$ cat src/rtl/program_sequencer.sv
// Program sequencer: fetches opcodes from a synchronous program ROM and issues
// each one to the control unit for ISSUE_CYCLES cycles, with hold, skip and halt.
module program_sequencer #(
   parameter logic [3:0] NOP_CODE     = 4'b1111,
   parameter int         ISSUE_CYCLES = 2
) (
   input  logic        clk,
   input  logic        rstN,
   input  logic        start,
   input  logic [7:0]  startAddr,
   input  logic        hold,
   output logic [7:0]  pcAddr,
   input  logic [7:0]  romData,
   output logic [3:0]  opCode,
   output logic        busy,
   output logic        halted,
   output logic [15:0] instrCount
);

   localparam logic [2:0] IDLE   = 3'd0;
   localparam logic [2:0] FETCH  = 3'd1;
   localparam logic [2:0] DECODE = 3'd2;
   localparam logic [2:0] EXEC   = 3'd3;
   localparam logic [2:0] HALT   = 3'd4;

   localparam logic [3:0] LAST_CNT = 4'(ISSUE_CYCLES - 1);

   logic [2:0] state;
   logic [3:0] instrReg;
   logic [3:0] execCnt;
   logic [3:0] romOp;
   logic       unusedBits;

   assign romOp      = romData[7:4];
   assign unusedBits = ^romData[3:0];

   always_ff @(posedge clk) begin
      if (!rstN) begin
         state      <= IDLE;
         pcAddr     <= 8'h00;
         instrReg   <= NOP_CODE;
         execCnt    <= 4'd0;
         instrCount <= 16'h0000;
      end else if (!hold) begin
         case (state)
            IDLE, HALT: begin
               if (start) begin
                  pcAddr     <= startAddr;
                  instrCount <= 16'h0000;
                  state      <= FETCH;
               end
            end
            FETCH: state <= DECODE;
            DECODE: begin
               instrReg <= romOp;
               if (romOp == 4'b1111) begin
                  state <= HALT;
               end else if (romOp >= 4'b1011) begin
                  // Reserved opcodes are skipped without being issued or counted
                  pcAddr <= pcAddr + 8'd1;
                  state  <= FETCH;
               end else begin
                  execCnt <= 4'd0;
                  state   <= EXEC;
                  if (instrCount != 16'hFFFF)
                     instrCount <= instrCount + 16'd1;
               end
            end
            EXEC: begin
               execCnt <= execCnt + 4'd1;
               if (execCnt == LAST_CNT) begin
                  pcAddr <= pcAddr + 8'd1;
                  state  <= FETCH;
               end
            end
            default: state <= IDLE;
         endcase
      end
   end

   // Hold masks the issued opcode immediately, without waiting for a clock edge
   assign opCode = (state == EXEC && !hold) ? instrReg : NOP_CODE;
   assign busy   = (state == FETCH) || (state == DECODE) || (state == EXEC);
   assign halted = (state == HALT);

endmodule
$ cat config.mk
export PLATFORM = ihp-sg13g2
export DESIGN_NAME = program_sequencer
export DESIGN_NICKNAME = d
export VERILOG_FILES = /design/src/rtl/program_sequencer.sv
export SDC_FILE = /design/constraint.sdc
export NUM_CORES = 1
export LEC_CHECK = 0
export BUFFER_PORTS_ARGS = -buffer_cell sg13g2_buf_4
export CAP_MARGIN = 15
export CORE_ASPECT_RATIO = 1.2
export CORE_MARGIN = 20
export CORE_UTILIZATION = 45
export DETAILED_ROUTE_END_ITERATION = 8
export PLACE_DENSITY = 0.68
export SYNTH_ARGS = -nofsm -noshare
export SYNTH_HDL_FRONTEND = slang
export SYNTH_SLANG_ARGS = --single-unit
export TNS_END_PERCENT = 10
$ cat constraint.sdc
create_clock -name clk -period 1.9 [get_ports clk]
set_clock_uncertainty 0.2 [all_clocks]
set_input_delay 0.285 -clock clk [delete_from_list [all_inputs] [get_ports clk]]
set_output_delay 0.285 -clock clk [all_outputs]
set_load 0.05 [all_outputs]
Word level (Yosys, flattened, before mapping):

Cells that the tools add are included.

* muxes and demuxes: 19
* eq/ne operators: 13
* magnitude comparators: 1
* bitwise logic cells: 1
* reduce and logical (&&, ||, !) cells: 14
* add/subtract/negate cells: 3

Operators with widths (number)
* 2-to-1 mux 16 bit: 4
* 2-to-1 mux 8 bit: 4
* one-hot mux 16 bit (2 select lines): 1
* one-hot mux 8 bit (3 select lines): 1
* adder 16 x 1 -> 16 bit, second input constant: 1
* inequality test 16 bit, second input constant: 1
* 2-to-1 mux 4 bit: 3
* inequality test 2 bit, second input constant: 6
* one-hot mux 3 bit (4 select lines): 1
* AND reduction 6 bit: 2
* 2-to-1 mux 3 bit: 3
* adder 8 x 1 -> 8 bit, second input constant: 1
* one-hot mux 4 bit (2 select lines): 1
* equality test 3 x 2 -> 1 bit, second input constant: 2
* adder 4 x 1 -> 4 bit, second input constant: 1
* equality test 4 x 1 -> 1 bit, second input constant: 1
* equality test 4 bit, second input constant: 1
* >= comparator 4 bit, second input constant: 1
* AND reduction 4 bit: 1
* nonzero test 2 bit: 2
* equality test 3 x 1 -> 1 bit, second input constant: 1
* equality test 3 bit, second input constant: 1
* logical NOT 3 bit: 1
* AND reduction 3 bit: 1
* 8 further kinds: 9

* bits of input ports: 20
* output and inout bits: 30
* bits in registers: 35

Depth between registers and ports, before layout:

Gate-level depths: netlist (run 1).

* word-level depth: 5
* gate-level depth with buffers: 7

Worst setup path before layout (run 1):

Ideal clock, no wire load.

* path type: register -> register
* start: register instrCount[6]
* end: register instrCount[15]
* path buffers: 0
* data arrival time: 1371 ps
* stages on the path, launching flop included: 6
* setup time: 119 ps
* setup slack: 210 ps
* period minus slack after synthesis: 1690 ps
* cell sequence: dfrbpq_1 nand4_1 nor4_2 nand4_1 o21ai_1 and3_1

* word-level cells in the longest chain between the ends: 5

Ends and longest elaborated chain
* start: declaration: line 17 `output logic [15:0] instrCount`
* start signal: assignment: line 66 `instrCount <= instrCount + 16'd1;`
* adder 16 x 1 -> 16 bit: line 66
* 2-to-1 mux 16 bit: line 65 `if (instrCount != 16'hFFFF)`
* 2-to-1 mux 16 bit: line 58 `end else if (romOp >= 4'b1011) begin`
* 2-to-1 mux 16 bit: line 56 `if (romOp == 4'b1111) begin`
* one-hot mux 16 bit (2 select lines): line 45 `case (state)`

Several ways; a longest one is shown, not always the timed one. The select of a mux whose other input is x is not followed.
A chain may end at the register's enable or synchronous reset.

Final worst setup path (run 1):

* start: register state[1]
* end: output opCode[0]

* word-level cells in the longest chain between the ends: 3

Ends and longest elaborated chain
* start: declaration: line 28 `logic [2:0] state;`
* start signal: assignment: line 39 `state <= IDLE;`
* start signal: assignment: line 50 `state <= FETCH;`
* start signal: assignment: line 53 `FETCH: state <= DECODE;`
* equality test 3 x 2 -> 1 bit: line 82 `assign opCode = (state == EXEC && !hold) ? instrReg : NOP_CODE;`
* logical AND 1 bit: line 82
* 2-to-1 mux 4 bit: line 82
* end: declaration: line 14 `output logic [3:0] opCode,`

No other way between the ends.

==> impl.org, run 1 <==
** Cells and area
- Commonest non-fill, non-tap cells in the layout :: sg13g2_buf_4 (54), sg13g2_nand2_1 (38), sg13g2_dfrbpq_1 (35), sg13g2_tiehi (35), sg13g2_a21oi_1 (32)
- After the last flow step, the layout net total stands at 421.
- Fraction of layout instances using a drive strength above 1 :: 0.144
- Antenna Cells :: 0
- The library cell used most frequently in the layout, excluding fill and tap cells, is sg13g2_buf_4.
- The area growth from synthesis to layout is 27.3%.

** Floorplan
- From left edge to right edge, the die measures 128 µm.
- The die is 145 µm tall.
- FP Rows :: 27
- For this configuration, the core starts out at a cell density of 0.468.
- Overall die area :: 18600 µm²
- After floorplanning, the core was sized to cover 8920 µm².
- The design received a total of 0 well taps at floorplan.
- Pin placement for this block handled 50 I/O pins.

** STA
- Across all hold checks on the routed design, the worst slack comes to 0.0585 ns.
- Max-slew violation count :: 0
- Setup repair after global routing left no endpoint under its margin.
- At the pin with the least slew margin, the transition time is 0.417 ns.
- For the final routed database, the setup TNS stands at 0 ns.
- Setup violations remaining at the end of the flow were counted as 0.
- Of the available clock period, the critical path in the final layout requires 0.910.
- Maximum clock frequency :: 578 MHz
- The hold violation count in the final report was 0.
- Worst slew margin relative to its limit :: 0.834
- The clock period could shrink to 1.73 ns.
- The number of max-fanout violations in the final report came to 0.

** Clock tree
- Clock latency at the later pin of the worst-skew pair :: 0.23 ns
- Hold repair after CTS inserted 0 buffers.
- In this run the number of H-tree levels came out at 3.
- In this run the deepest clock path goes through 2 buffers.
- Number of sinks handled by clock tree synthesis :: 35
- In this run, CTS created clock tree buffers numbering 9.
- TritonCTS built the clock tree.
- Post-CTS repair timing setup buffer count :: 0
- Total of cells resized after clock tree synthesis :: 0
- Clock-pin transition on the worst setup and hold timing paths :: 0.04 ns
- In this run the clock root is driven by a sg13g2_buf_4.

** Critical path
- Startpoint of the worst register-to-register path :: state[1]
- STA puts the critical path data required time at 1.41 ns.
- For this run, the slowest stage of the critical path takes 0.26 ns.
- The slowest stage of the critical path belongs to the cell sg13g2_dfrbpq_1.
- Along the worst path, the maximum fanout reaches 8.
- The critical path is of the flop to output port type.
- Walking the worst path, the cells encountered are nand2b_1 -> buf_1 -> nor3_2 -> nand2b_1 -> buf_4.
- Startpoint type of the worst setup path :: flop
- Worst Setup SP :: state[1]
- Data on the critical path arrives at its endpoint at 1.24 ns.
- Type of element capturing the critical path :: output port
- Counting stages on the worst path, the most repeated cell is sg13g2_nand2b_1.

** Routing
- Summed over all layers, the routed wires come to 8.83 mm.
- After the first detailed-routing iteration, the DRC count stood at 164.
- Remaining DRCs :: 0
- Post-DR wirelength/cell :: 21.8 µm
- Once detail routing completed, the nets flagged for antenna violations numbered 0.
- After detailed routing, the number of vias per cell comes to 5.89.
- Summing over every cut layer, the via total after detailed routing is 2381.
- The first detailed-routing pass took 4 iterations.

** Hold path
- Hold path startpoint :: romData[4]
- Class of the most critical hold timing path :: input port to flop

** Synthesis
- Of the total synthesized cell area, the portion taken by AND, OR, NAND and NOR gates is 0.351.
- By area, the combinational part of the netlist is dominated by simple AND/OR/NAND/NOR gates.
- Fraction of the mapped netlist area in compound gates :: 0.182
- Number of register bits inferred by synthesis :: 35
- After synthesis, the share of cell area in mux cells is 0.00435.
- After synthesis the cells add up to 4170 µm².
- Mean area per synthesized cell :: 13.9 µm²
- For this run, the register share of the synthesized area comes to 0.411.
- Synth Warn # :: 1
- After technology mapping, the gate count stands at 300.
- Counting distinct cell types in the post-synthesis netlist gives 29.
- Of the total synthesized cell area, the portion taken by XOR and XNOR cells is 0.

** Job
- Max-cap violations :: 0

** Power and ir drop
- For this design the ratio of total power to cell area is 305 nW/µm².
- Leakage component of the power :: 246 nW
- IR analysis of the VDD net gives a maximum drop of 2660 µV.

** Global routing
- Remaining global-route overflow :: 0
- First-pass GRT wire length :: 14.3 mm
- Entering global routing, the biggest net connects 9 pins.
- Across every metal layer, demand over resource in global routing totals 0.0684.
- Initial antenna violation count :: 0
- Number of global-route vias before repair :: 2373

** Place
- At the end of routability-driven placement, the weighted congestion stood at 0.522.
- Detail Placement HPWL :: 6.93 mm
- Port buffering added 45 buffers.

** Outcome
- The run finished with clean final reports.
## state kept, by name, summed over array words and instances (netlist names)
| name | count |
|---|---|
| instrCount | 16 |
| pcAddr | 8 |
| execCnt | 4 |
| instrReg | 4 |
| state | 3 |
## layer usage
layer | vias up | wire (µm) | track usage | part of all wire
Metal1 | 1269 | - | - | -
Metal3 | 65 | 3770 | 0.0981 | 0.43
Metal4 | 0 | 375 | 0.00247 | 0.042
Metal2 | 1047 | 4680 | 0.182 | 0.53
Metal5 | - | 0 | 0 | 0
## critical path: cells and delay by family (launching register included)
kind / cells / cell delay, ns
buf+inv: 2 / 0.27
flops: 1 / 0.26
simple gates: 3 / 0.49
## synth_stat cells (all sizes together)
| library cell | number | area (µm²) |
|---|---|---|
| nor4 | 6 | 76.2 |
| nor3 | 7 | 63.5 |
| and3 | 8 | 102 |
| a22oi | 3 | 32.5 |
| and4 | 3 | 43.5 |
| inv | 15 | 81.6 |
| nor2b | 5 | 45.4 |
| a21o | 7 | 88.9 |
| buf | 16 | 125 |
| tiehi | 1 | 7.26 |
| nor2 | 19 | 138 |
| dfrbpq | 35 | 1710 |
| nand3b | 4 | 50.8 |
| and2 | 12 | 109 |
| or2 | 4 | 36.3 |
| a221oi | 9 | 131 |
| or4 | 4 | 59.9 |
| nand4 | 17 | 185 |
| a21oi | 32 | 290 |
| or3 | 2 | 25.4 |
| o21ai | 24 | 218 |
| nand3 | 14 | 127 |
| mux2 | 1 | 18.1 |
| nand2b | 14 | 127 |
| nand2 | 38 | 276 |
## where the power goes
| part | total, mW | internal (mW) | switching (mW) |
|---|---|---|---|
| Combinational | 0.214 | 0.0815 | 0.132 |
| Clock | 0.375 | 0.181 | 0.193 |
| Sequential | 1.03 | 1.01 | 0.0160 |
## cells by family after synthesis
family | Yosys count
and+or+nand+nor | 157
DFF | 35
buffers and inverters | 31
muxes | 1
AOI/OAI and AO/OA | 75
other | 1
## through the flow
step	cell area [µm²]	power, mW	util	setup WS (ns)	cells
CTS	5300	1.63	0.595	0.0163	404
floorplan	4420	1.17	-	0.210	334
detailed placement	5140	1.25	0.577	0.252	390
global placement	5140	1.25	0.577	0.285	390
global route	5310	1.69	0.595	0.0220	404
finish	5310	1.62	0.595	0.171	404
## area by class of cell
type | count | area (µm²)
Sequential cell | 35 | 1710
Fill cell | 516 | 3610
Inverter | 15 | 81.6
Clock buffer | 9 | 131
Timing Repair Buffer | 72 | 851
Multi-Input combinational cell | 233 | 2250
Clock inverter | 5 | 27.2
Tie cell | 35 | 254
## path summary, 6_finish.rpt
path                            cells after the start  slack, ns            end
worst max-delay path                                5       0.17      opCode[0]
worst min-delay path                                3       0.06    instrReg[0]
worst max register to register                      6       0.25  instrCount[8]
worst min register to register                      2       0.11     execCnt[3]
(Power assumes the default switching activity.)
==> run 2: changes to the inputs <==
--- a/config.mk
+++ b/config.mk
@@ -5,13 +5,14 @@
 export SDC_FILE = /design/constraint.sdc
 export NUM_CORES = 1
 export LEC_CHECK = 0
+export ABC_AREA = 1
 export BUFFER_PORTS_ARGS = -buffer_cell sg13g2_buf_4
 export CAP_MARGIN = 15
 export CORE_ASPECT_RATIO = 1.2
 export CORE_MARGIN = 20
 export CORE_UTILIZATION = 45
 export DETAILED_ROUTE_END_ITERATION = 8
-export PLACE_DENSITY = 0.68
+export PLACE_DENSITY = 0.7
 export SYNTH_ARGS = -nofsm -noshare
 export SYNTH_HDL_FRONTEND = slang
 export SYNTH_SLANG_ARGS = --single-unit
==> run 2 against run 1 <==
Die area shrank 7.9%. Count of clock-buffer cells in the layout is the same. Setup slack lost 0.018 ns. Largest cell class is now registers. Hold slack lost 0.036 ns. Synthesized cell count shrank 8.7%. Maximum frequency shrank 1.1%. Sequential cell count is the same. Critical path depth grew 6. Critical endpoint is now instrCount[6].
==> impl.org, run 2 <==
** Cells and area
- Largest regs :: instrCount x16, pcAddr x8 (unchanged)
- Commonest non-fill, non-tap cells in the layout: sg13g2_buf_4 (55), sg13g2_inv_1 (45), sg13g2_a21oi_1 (41) (was sg13g2_buf_4 (54), sg13g2_nand2_1 (38), sg13g2_dfrbpq_1 (35), sg13g2_tiehi (35), sg13g2_a21oi_1 (32)).
- The area growth from synthesis to layout came to 30.0% (was 27.3%).
- The layout cell share with drive strength beyond 1 is 0.184 (was 0.144).
- The number of flip-flops under the largest register name is 16 (unchanged).
- The final cell utilization of the core came to 0.618 (was 0.595).
- The final antenna diode count is 0 (unchanged).
- Layout Cell Area excl Fill :: 4820 µm² (was 5310 µm²)
- Net count reported at finish :: 392 (was 421)
- Register with the highest flop count :: instrCount (unchanged)
- The final instance count without filler cells came to 375 (was 404).
- Most common cell after layout, fill and taps aside :: sg13g2_buf_4 (unchanged)

** Synthesis
- Post-synth top area cell :: sg13g2_dfrbpq_1 (unchanged)
- Number of register bits inferred by synthesis :: 35 (unchanged)
- Area of the mapped netlist :: 3710 µm² (was 4170 µm²)
- The number of different library cells in the post-synthesis netlist was 28 (was 29).
- The sequential share of the synthesized area was 0.462 (was 0.411).
- Leading post-synthesis cells by cell area :: sg13g2_dfrbpq_1 (46%), sg13g2_a21oi_1 (10%), sg13g2_nand2_1 (7.6%) (was sg13g2_dfrbpq_1 (41%), sg13g2_a21oi_1 (7.0%), sg13g2_nand2_1 (6.6%))
- Synth Warn # :: 1 (unchanged)
- Synth top area share :: 0.462 (was 0.411)
- The average footprint of a synthesized cell is 13.5 µm² (was 13.9 µm²).
- Synth top cells by count: sg13g2_a21oi_1 (41), sg13g2_inv_1 (41), sg13g2_nand2_1 (39) (was sg13g2_nand2_1 (38), sg13g2_dfrbpq_1 (35), sg13g2_a21oi_1 (32)).
- Number of instances in the synthesized netlist :: 274 (was 300)
- The leading register cell type out of synthesis is sg13g2_dfrbpq_1 (unchanged).

** STA
- The highest achievable clock rate came to 572 MHz (was 578 MHz).
- Setup-violating endpoint count in the final report :: 0 (unchanged)
- Worst-Margin Slew :: 0.318 ns (was 0.417 ns)
- Pins over their fanout limit :: 0 (unchanged)
- Worst slew margin relative to its limit :: 0.873 (was 0.834)
- The max-slew violation count is 0 (unchanged).
- Fin crit period :: 1.75 ns (was 1.73 ns)
- Unrepaired setup endpoints after global routing :: yes (was no)
- The final clock period utilization by the worst path is 0.920 (was 0.910).
- Count of final hold-check violations :: 0 (unchanged)

** Power and ir drop
- VDD IR max :: 2840 µV (was 2660 µV)
- Leakage component of the power :: 203 nW (was 246 nW)
- The areal power density over the cells came to 338 nW/µm² (was 305 nW/µm²).

** Critical path
- The critical path start-end classification is flop to flop (was flop to output port).
- The data arrival time of the critical path is 1.65 ns (was 1.24 ns).
- The kind of end point of the critical path is a flop (was output port).
- Required arrival time at the worst endpoint :: 1.80 ns (was 1.41 ns)
- Startpoint type of the worst setup path :: flop (unchanged)
- The peak fanout along the critical path was 8 (unchanged).

** Floorplan
- Number of well taps :: 0 (unchanged)
- The initial standard-cell utilization of the core is 0.475 (was 0.468).
- Die Height :: 139 µm (was 145 µm)
- The floorplan row count is 25 (was 27).
- The core box area came to 7800 µm² (was 8920 µm²).
- The area of the die came to 17100 µm² (was 18600 µm²).
- The width of the chip is 123 µm (was 128 µm).
- The count of pins on the block boundary came to 50 (unchanged).

** Global routing
- The initial antenna violation count came to 0 (unchanged).
- The global-route wire length before repair is 11.5 mm (was 14.3 mm).
- The via count of the first global-routing pass came to 1900 (was 2373).
- The pin count of the biggest net entering global routing is 9 (unchanged).
- The remaining global-route overflow is 0 (unchanged).
- The global-route total usage across every layer was 0.0601 (was 0.0684).

** Clock tree
- The master cell of the clock root buffer is sg13g2_buf_4 (unchanged).
- The TritonCTS clock tree is built (unchanged).
- The number of buffers inserted during clock tree synthesis came to 9 (unchanged).
- Clock latency at the later pin of the worst-skew pair :: 0.23 ns (about the same)
- The clock-pin slew of the registers on the worst-case setup and hold paths came to 0.04 ns (about the same).
- The clock sink count was 35 (unchanged).
- Post-CTS repair timing setup buffer count :: 0 (unchanged)
- Number of H-tree levels :: 3 (unchanged)
- The number of buffers between clock root and the deepest sink was 2 (unchanged).

** Routing
- Initial drt markers :: 68 (was 164)
- The post-route Metal2 wirelength is 3.98 mm (was 4.68 mm).
- The number of search-and-repair iterations in the first detailed-routing pass came to 4 (unchanged).
- The routed length on Metal4 was 78 µm (was 375 µm).
- The routed wire length on Metal3 was 3.07 mm (was 3.77 mm).
- Total number of vias :: 1945 (was 2381)
- The residual DRC count was 0 (unchanged).
- Post-DR wirelength/cell :: 19.0 µm (was 21.8 µm)
- Count of nets left with antenna violations after detail routing :: 0 (unchanged)
- The total wire length after detailed routing is 7.12 mm (was 8.83 mm).
- Via-to-Cell Ratio :: 5.19 (was 5.89)

** Job
- The number of max-cap violations was 0 (unchanged).

** Place
- The final HPWL from detailed placement came to 5.58 mm (was 6.93 mm).
- The total placed instance area came to 4660 µm² (was 5140 µm²).
- Final GP Congestion :: 0.514 (was 0.522)
- Number of I/O port buffers :: 45 (unchanged)
- The placed instance count is 361 (was 390).

** Hold path
- The path category of the worst min-delay check was input port to flop (unchanged).

** Outcome
- Run status :: finished clean (unchanged)
==> run 2: worst max-delay path: stages (launching register included) <==
cell and delay, ns:
sg13g2_dfrbpq_2 0.20, sg13g2_inv_1 0.07, sg13g2_nor3_2 0.11, sg13g2_nand4_1 0.16
sg13g2_nor3_2 0.11, sg13g2_nand4_1 0.20, sg13g2_nor2_2 0.14, sg13g2_nand2_2 0.09
sg13g2_nand2b_2 0.10, sg13g2_buf_8 0.11, sg13g2_nand2_1 0.05, sg13g2_a21oi_1 0.07
==> run 2: kinds of logic (layout without fill, tap and decap cells) <==
group | Yosys count | after routing | synth area share
multiplexers | 1 | 1 | 0.00489
flip-flops | 35 | 35 | 0.462
AO/OA/AOI/OAI | 69 | 69 | 0.175
AND/OR/NAND/NOR | 120 | 120 | 0.273
other | 1 | 35 | 0.00196
buffers and inverters | 48 | 115 | 0.0832
==> run 2: layout make-up <==
type	count	area (µm²)
fillers	458	2980
flip-flops and latches	35	1720
multi-input cells	190	1680
repair buffers	60	786
tie cells	35	254
inverters	41	225
clock buffers	9	131
clock inverters	5	27.2
==> run 2: metal layers <==
layer	track usage	share of wire	up-vias
Metal5	0	0	-
Metal4	0	0.011	0
Metal3	0.0911	0.43	17
Metal2	0.159	0.56	842
Metal1	-	-	1086
==> run 2: repair_timing <==
action | in CTS | in global routing
hold buffers | 0 | 0
endpoints found under the setup margin | 0 | 13
gates resized for setup | 0 | 4
==> run 2: stage by stage <==
stage	hold WS (ns)	setup TNS, ns	total power, mW	worst slack [ns]
after CTS	0.0168	0	1.64	0.0956
final	0.0222	0	1.63	0.152
after detailed placement	0.0972	0	1.27	0.124
after global placement	0.0965	0	1.27	0.133
after global routing	0.00776	-0.00570	1.70	-0.00570
after floorplan	0.0815	0	1.19	0.0210
==> run 2: where the power goes <==
part           internal, mW  switching, mW  total, mW
sequential             1.02         0.0165       1.04
clock                 0.181          0.187      0.369
combinational        0.0813          0.140      0.222
total                  1.29          0.344       1.63
==> run 2: final timing paths <==
path                      start             end  slack (ns)  cells after the start
setup reg to reg  instrCount[2]   instrCount[6]        0.15                     11
setup / recovery  instrCount[2]   instrCount[6]        0.15                     11
hold reg to reg     instrReg[1]     instrReg[1]        0.11                      2
hold / removal             rstN  instrCount[14]        0.02                      3
==> run 3: changes to the inputs <==
--- a/config.mk
+++ b/config.mk
@@ -6,13 +6,14 @@
 export NUM_CORES = 1
 export LEC_CHECK = 0
 export ABC_AREA = 1
+export ABC_CLOCK_PERIOD_IN_PS = 1900
 export BUFFER_PORTS_ARGS = -buffer_cell sg13g2_buf_4
 export CAP_MARGIN = 15
 export CORE_ASPECT_RATIO = 1.2
 export CORE_MARGIN = 20
-export CORE_UTILIZATION = 45
+export CORE_UTILIZATION = 55
 export DETAILED_ROUTE_END_ITERATION = 8
-export PLACE_DENSITY = 0.7
+export PLACE_DENSITY = 0.83
 export SYNTH_ARGS = -nofsm -noshare
 export SYNTH_HDL_FRONTEND = slang
 export SYNTH_SLANG_ARGS = --single-unit
==> run 3 against run 2 <==
Combinational power hardly changed. Largest power group unchanged. Hold slack gained 0.013 ns. Sequential share of layout area down 0.21 points. Sequential cell count did not move. Utilization is 13 points higher. Final area up 0.38%. Count of clock-buffer cells in the layout unchanged. Non-clock buffer count rose by 3. Largest cell class unchanged.
==> impl.org, run 3 (synthesized netlist as in run 2, its figures left out) <==
** Critical path
- Startpoint type of the worst setup path :: flop (unchanged)
- Setup slack of the most critical reg-to-reg path :: 0.11 ns (was 0.15 ns)
- The worst flop-to-flop path startpoint is instrCount[1] (was instrCount[2]).
- The capture point of the worst reg-to-reg path was instrCount[5] (was instrCount[6]).
- The worst reg2reg path depth came to 11 (unchanged).
- Worst Path Class, Setup :: flop to flop (unchanged)
- The endpoint required time on the critical path was 1.79 ns (was 1.80 ns).
- Type of element capturing the critical path :: flop (unchanged)
- The data arrival time of the critical path came to 1.69 ns (was 1.65 ns).
- The peak fanout along the critical path came to 8 (unchanged).

** Routing
- Remaining DRCs :: 0 (unchanged)
- The remaining antenna violation count after routing is 0 (unchanged).
- Number of iterations in the first detailed-routing pass :: 4 (unchanged)
- WL final :: 7.09 mm (was 7.12 mm)
- The total number of vias came to 2003 (was 1945).
- The detail-routed via count per cell is 5.30 (was 5.19).
- The detail-routed net length per standard cell came to 18.8 µm (was 19.0 µm).
- The number of design-rule violations left by the first detailed-router iteration is 133 (was 68).

** Cells and area
- Net count reported at finish :: 395 (was 392)
- The register with the highest flop count is instrCount (unchanged).
- Commonest non-fill, non-tap cells in the layout :: sg13g2_buf_4 (55), sg13g2_inv_1 (45), sg13g2_a21oi_1 (41) (unchanged)
- Largest regs :: instrCount x16, pcAddr x8 (unchanged)
- The layout cell share with drive strength beyond 1 is 0.177 (was 0.184).
- Antenna Cells :: 0 (unchanged)
- Area added between synthesis and finish :: 30.5% (was 30.0%)
- Final Non-Filler Cells :: 378 (was 375)
- Max reg flops :: 16 (unchanged)
- The leading cell type in the layout, fill and taps excluded is sg13g2_buf_4 (unchanged).

** Floorplan
- Area of the core :: 6470 µm² (was 7800 µm²)
- Overall die area :: 14900 µm² (was 17100 µm²)
- Horizontal extent of the die :: 115 µm (was 123 µm)
- FP Rows :: 23 (was 25)
- The die span in y came to 130 µm (was 139 µm).
- Initial Utilization :: 0.573 (was 0.475)
- The tap cell count is 0 (unchanged).
- Number of ports placed on the die boundary :: 50 (unchanged)

** Power and ir drop
- Net load switching power :: 338 µW (was 344 µW)
- The static power due to leakage came to 124 nW (was 203 nW).
- The sequential group share of total power was 0.640 (was 0.638).
- Switching share of power :: 0.208 (was 0.211)
- The worst-case vdd ir drop is 2290 µV (was 2840 µV).
- The clock network power share is 0.222 (was 0.226).
- The overall power after layout was 1.62 mW (was 1.63 mW).
- The fraction of power consumed by combinational cells came to 0.137 (was 0.136).
- Power Internal :: 1.29 mW (about the same)
- Power density cells :: 336 nW/µm² (was 338 nW/µm²)

** STA
- Fin crit period :: 1.79 ns (was 1.75 ns)
- Pins over their fanout limit :: 0 (unchanged)
- The final hold slack came to 0.0353 ns (was 0.0222 ns).
- Max-slew violation count :: 0 (unchanged)
- The number of setup violations in the final report was 0 (unchanged).
- Summed negative setup slack over all endpoints :: 0 ns (unchanged)
- The worst max-slew margin expressed relative to the limit was 0.882 (was 0.873).
- The hold violation count in the final report was 0 (unchanged).
- The highest achievable clock rate is 558 MHz (was 572 MHz).
- Final period util :: 0.943 (was 0.920)
- Worst-Margin Slew :: 0.296 ns (was 0.318 ns)

** Clock tree
- Number of buffers added by the clock tree synthesis step :: 9 (unchanged)
- The master cell of the clock root buffer was sg13g2_buf_4 (unchanged).
- Clock-pin transition on the worst setup and hold timing paths :: 0.04 ns (about the same)
- Number of sinks handled by clock tree synthesis :: 35 (unchanged)
- Maximum number of buffers from clock root to sink :: 2 (unchanged)
- Clock latency at the later pin of the worst-skew pair :: 0.23 ns (about the same)
- Clock tree from TritonCTS :: built (unchanged)
- Number of H-tree levels :: 3 (unchanged)

** Global routing
- The global-route wire length before repair is 11.4 mm (was 11.5 mm).
- Metal3 demand-to-capacity share in global routing :: 0.0994 (was 0.0911)
- The initial antenna violation count is 0 (unchanged).
- Number of global-route vias before repair :: 1900 (unchanged)
- Metal4 track demand over resource in global routing :: 0 (unchanged)
- Busiest grt layer :: Metal2 (unchanged)
- Remaining global-route overflow :: 0 (unchanged)
- Largest net degree at the start of global routing :: 9 (unchanged)
- The global-route total usage across every layer came to 0.0680 (was 0.0601).
- Global-route Metal2 utilization :: 0.180 (was 0.159)

** Hold path
- Capture endpoint of the worst hold path :: pcAddr[1] (was instrCount[14])
- The hold-critical path depth came to 3 (unchanged).
- Hold path startpoint :: startAddr[1] (was rstN)
- The path category of the worst min-delay check is input port to flop (unchanged).

** Place
- The number of port buffers is 45 (unchanged).
- The final HPWL from detailed placement is 5.54 mm (was 5.58 mm).
- Placed Instances :: 359 (was 361)
- Final GP Congestion :: 0.507 (was 0.514)

** Job
- Max-cap violations :: 0 (unchanged)

** Outcome
- Run status: finished clean (unchanged).
## run 3: worst max path at each step
stage                          endpoint  cells after the start          start
final                     instrCount[5]                     11  instrCount[1]
after global routing      instrCount[9]                     11  instrCount[1]
after CTS                 instrCount[5]                     11  instrCount[1]
after detailed placement  instrCount[5]                     11  instrCount[1]
after global placement    instrCount[1]                     11  instrCount[0]
after floorplan           instrCount[4]                     11  instrCount[1]
## run 3: what timing repair did
action	in CTS	in global routing
hold buffers	0	0
gates resized for setup	0	3
setup buffers	0	5
endpoints found under the setup margin	0	14
## run 3: area by class of cell
| class | instances | area (µm²) |
|---|---|---|
| multi-input cells | 190 | 1680 |
| inverters | 41 | 225 |
| flip-flops and latches | 35 | 1710 |
| fillers | 332 | 1630 |
| repair buffers | 63 | 807 |
| clock inverters | 5 | 27.2 |
| clock buffers | 9 | 131 |
| tie cells | 35 | 254 |
## run 3: power groups by stage
stage                     registers [mW]  clock network (mW)  logic (mW)
after floorplan                     1.09                   0       0.104
after global placement              1.05                   0       0.216
after detailed placement            1.05                   0       0.218
after CTS                           1.04               0.375       0.219
after global routing                1.04               0.405       0.243
final                               1.04               0.361       0.223
## run 3: worst max-delay path, cell delays in order (launching register included)
cell and delay (ns):
sg13g2_dfrbpq_1 0.22, sg13g2_nand2_2 0.10, sg13g2_nor3_2 0.12, sg13g2_nand4_1 0.17
sg13g2_nor3_2 0.12, sg13g2_nand4_1 0.20, sg13g2_nor2_2 0.15, sg13g2_nand2_2 0.09
sg13g2_nand2b_2 0.07, sg13g2_buf_8 0.09, sg13g2_nand2_1 0.05, sg13g2_a21oi_1 0.08
## run 3: metal layers
metal   vias up  wire length, µm
Metal3       42             2930
Metal2      870             4000
Metal1     1091                -
Metal5        -                0
Metal4        0              168
## run 3: metrics by stage
step | instance area [µm²] | utilization | setup WS (ns)
after floorplan | 3960 | - | 0.0210
final | 4840 | 0.748 | 0.109
after global placement | 4640 | 0.717 | 0.123
after CTS | 4790 | 0.741 | 0.0478
after detailed placement | 4640 | 0.717 | 0.0695
after global routing | 4840 | 0.748 | -0.0135
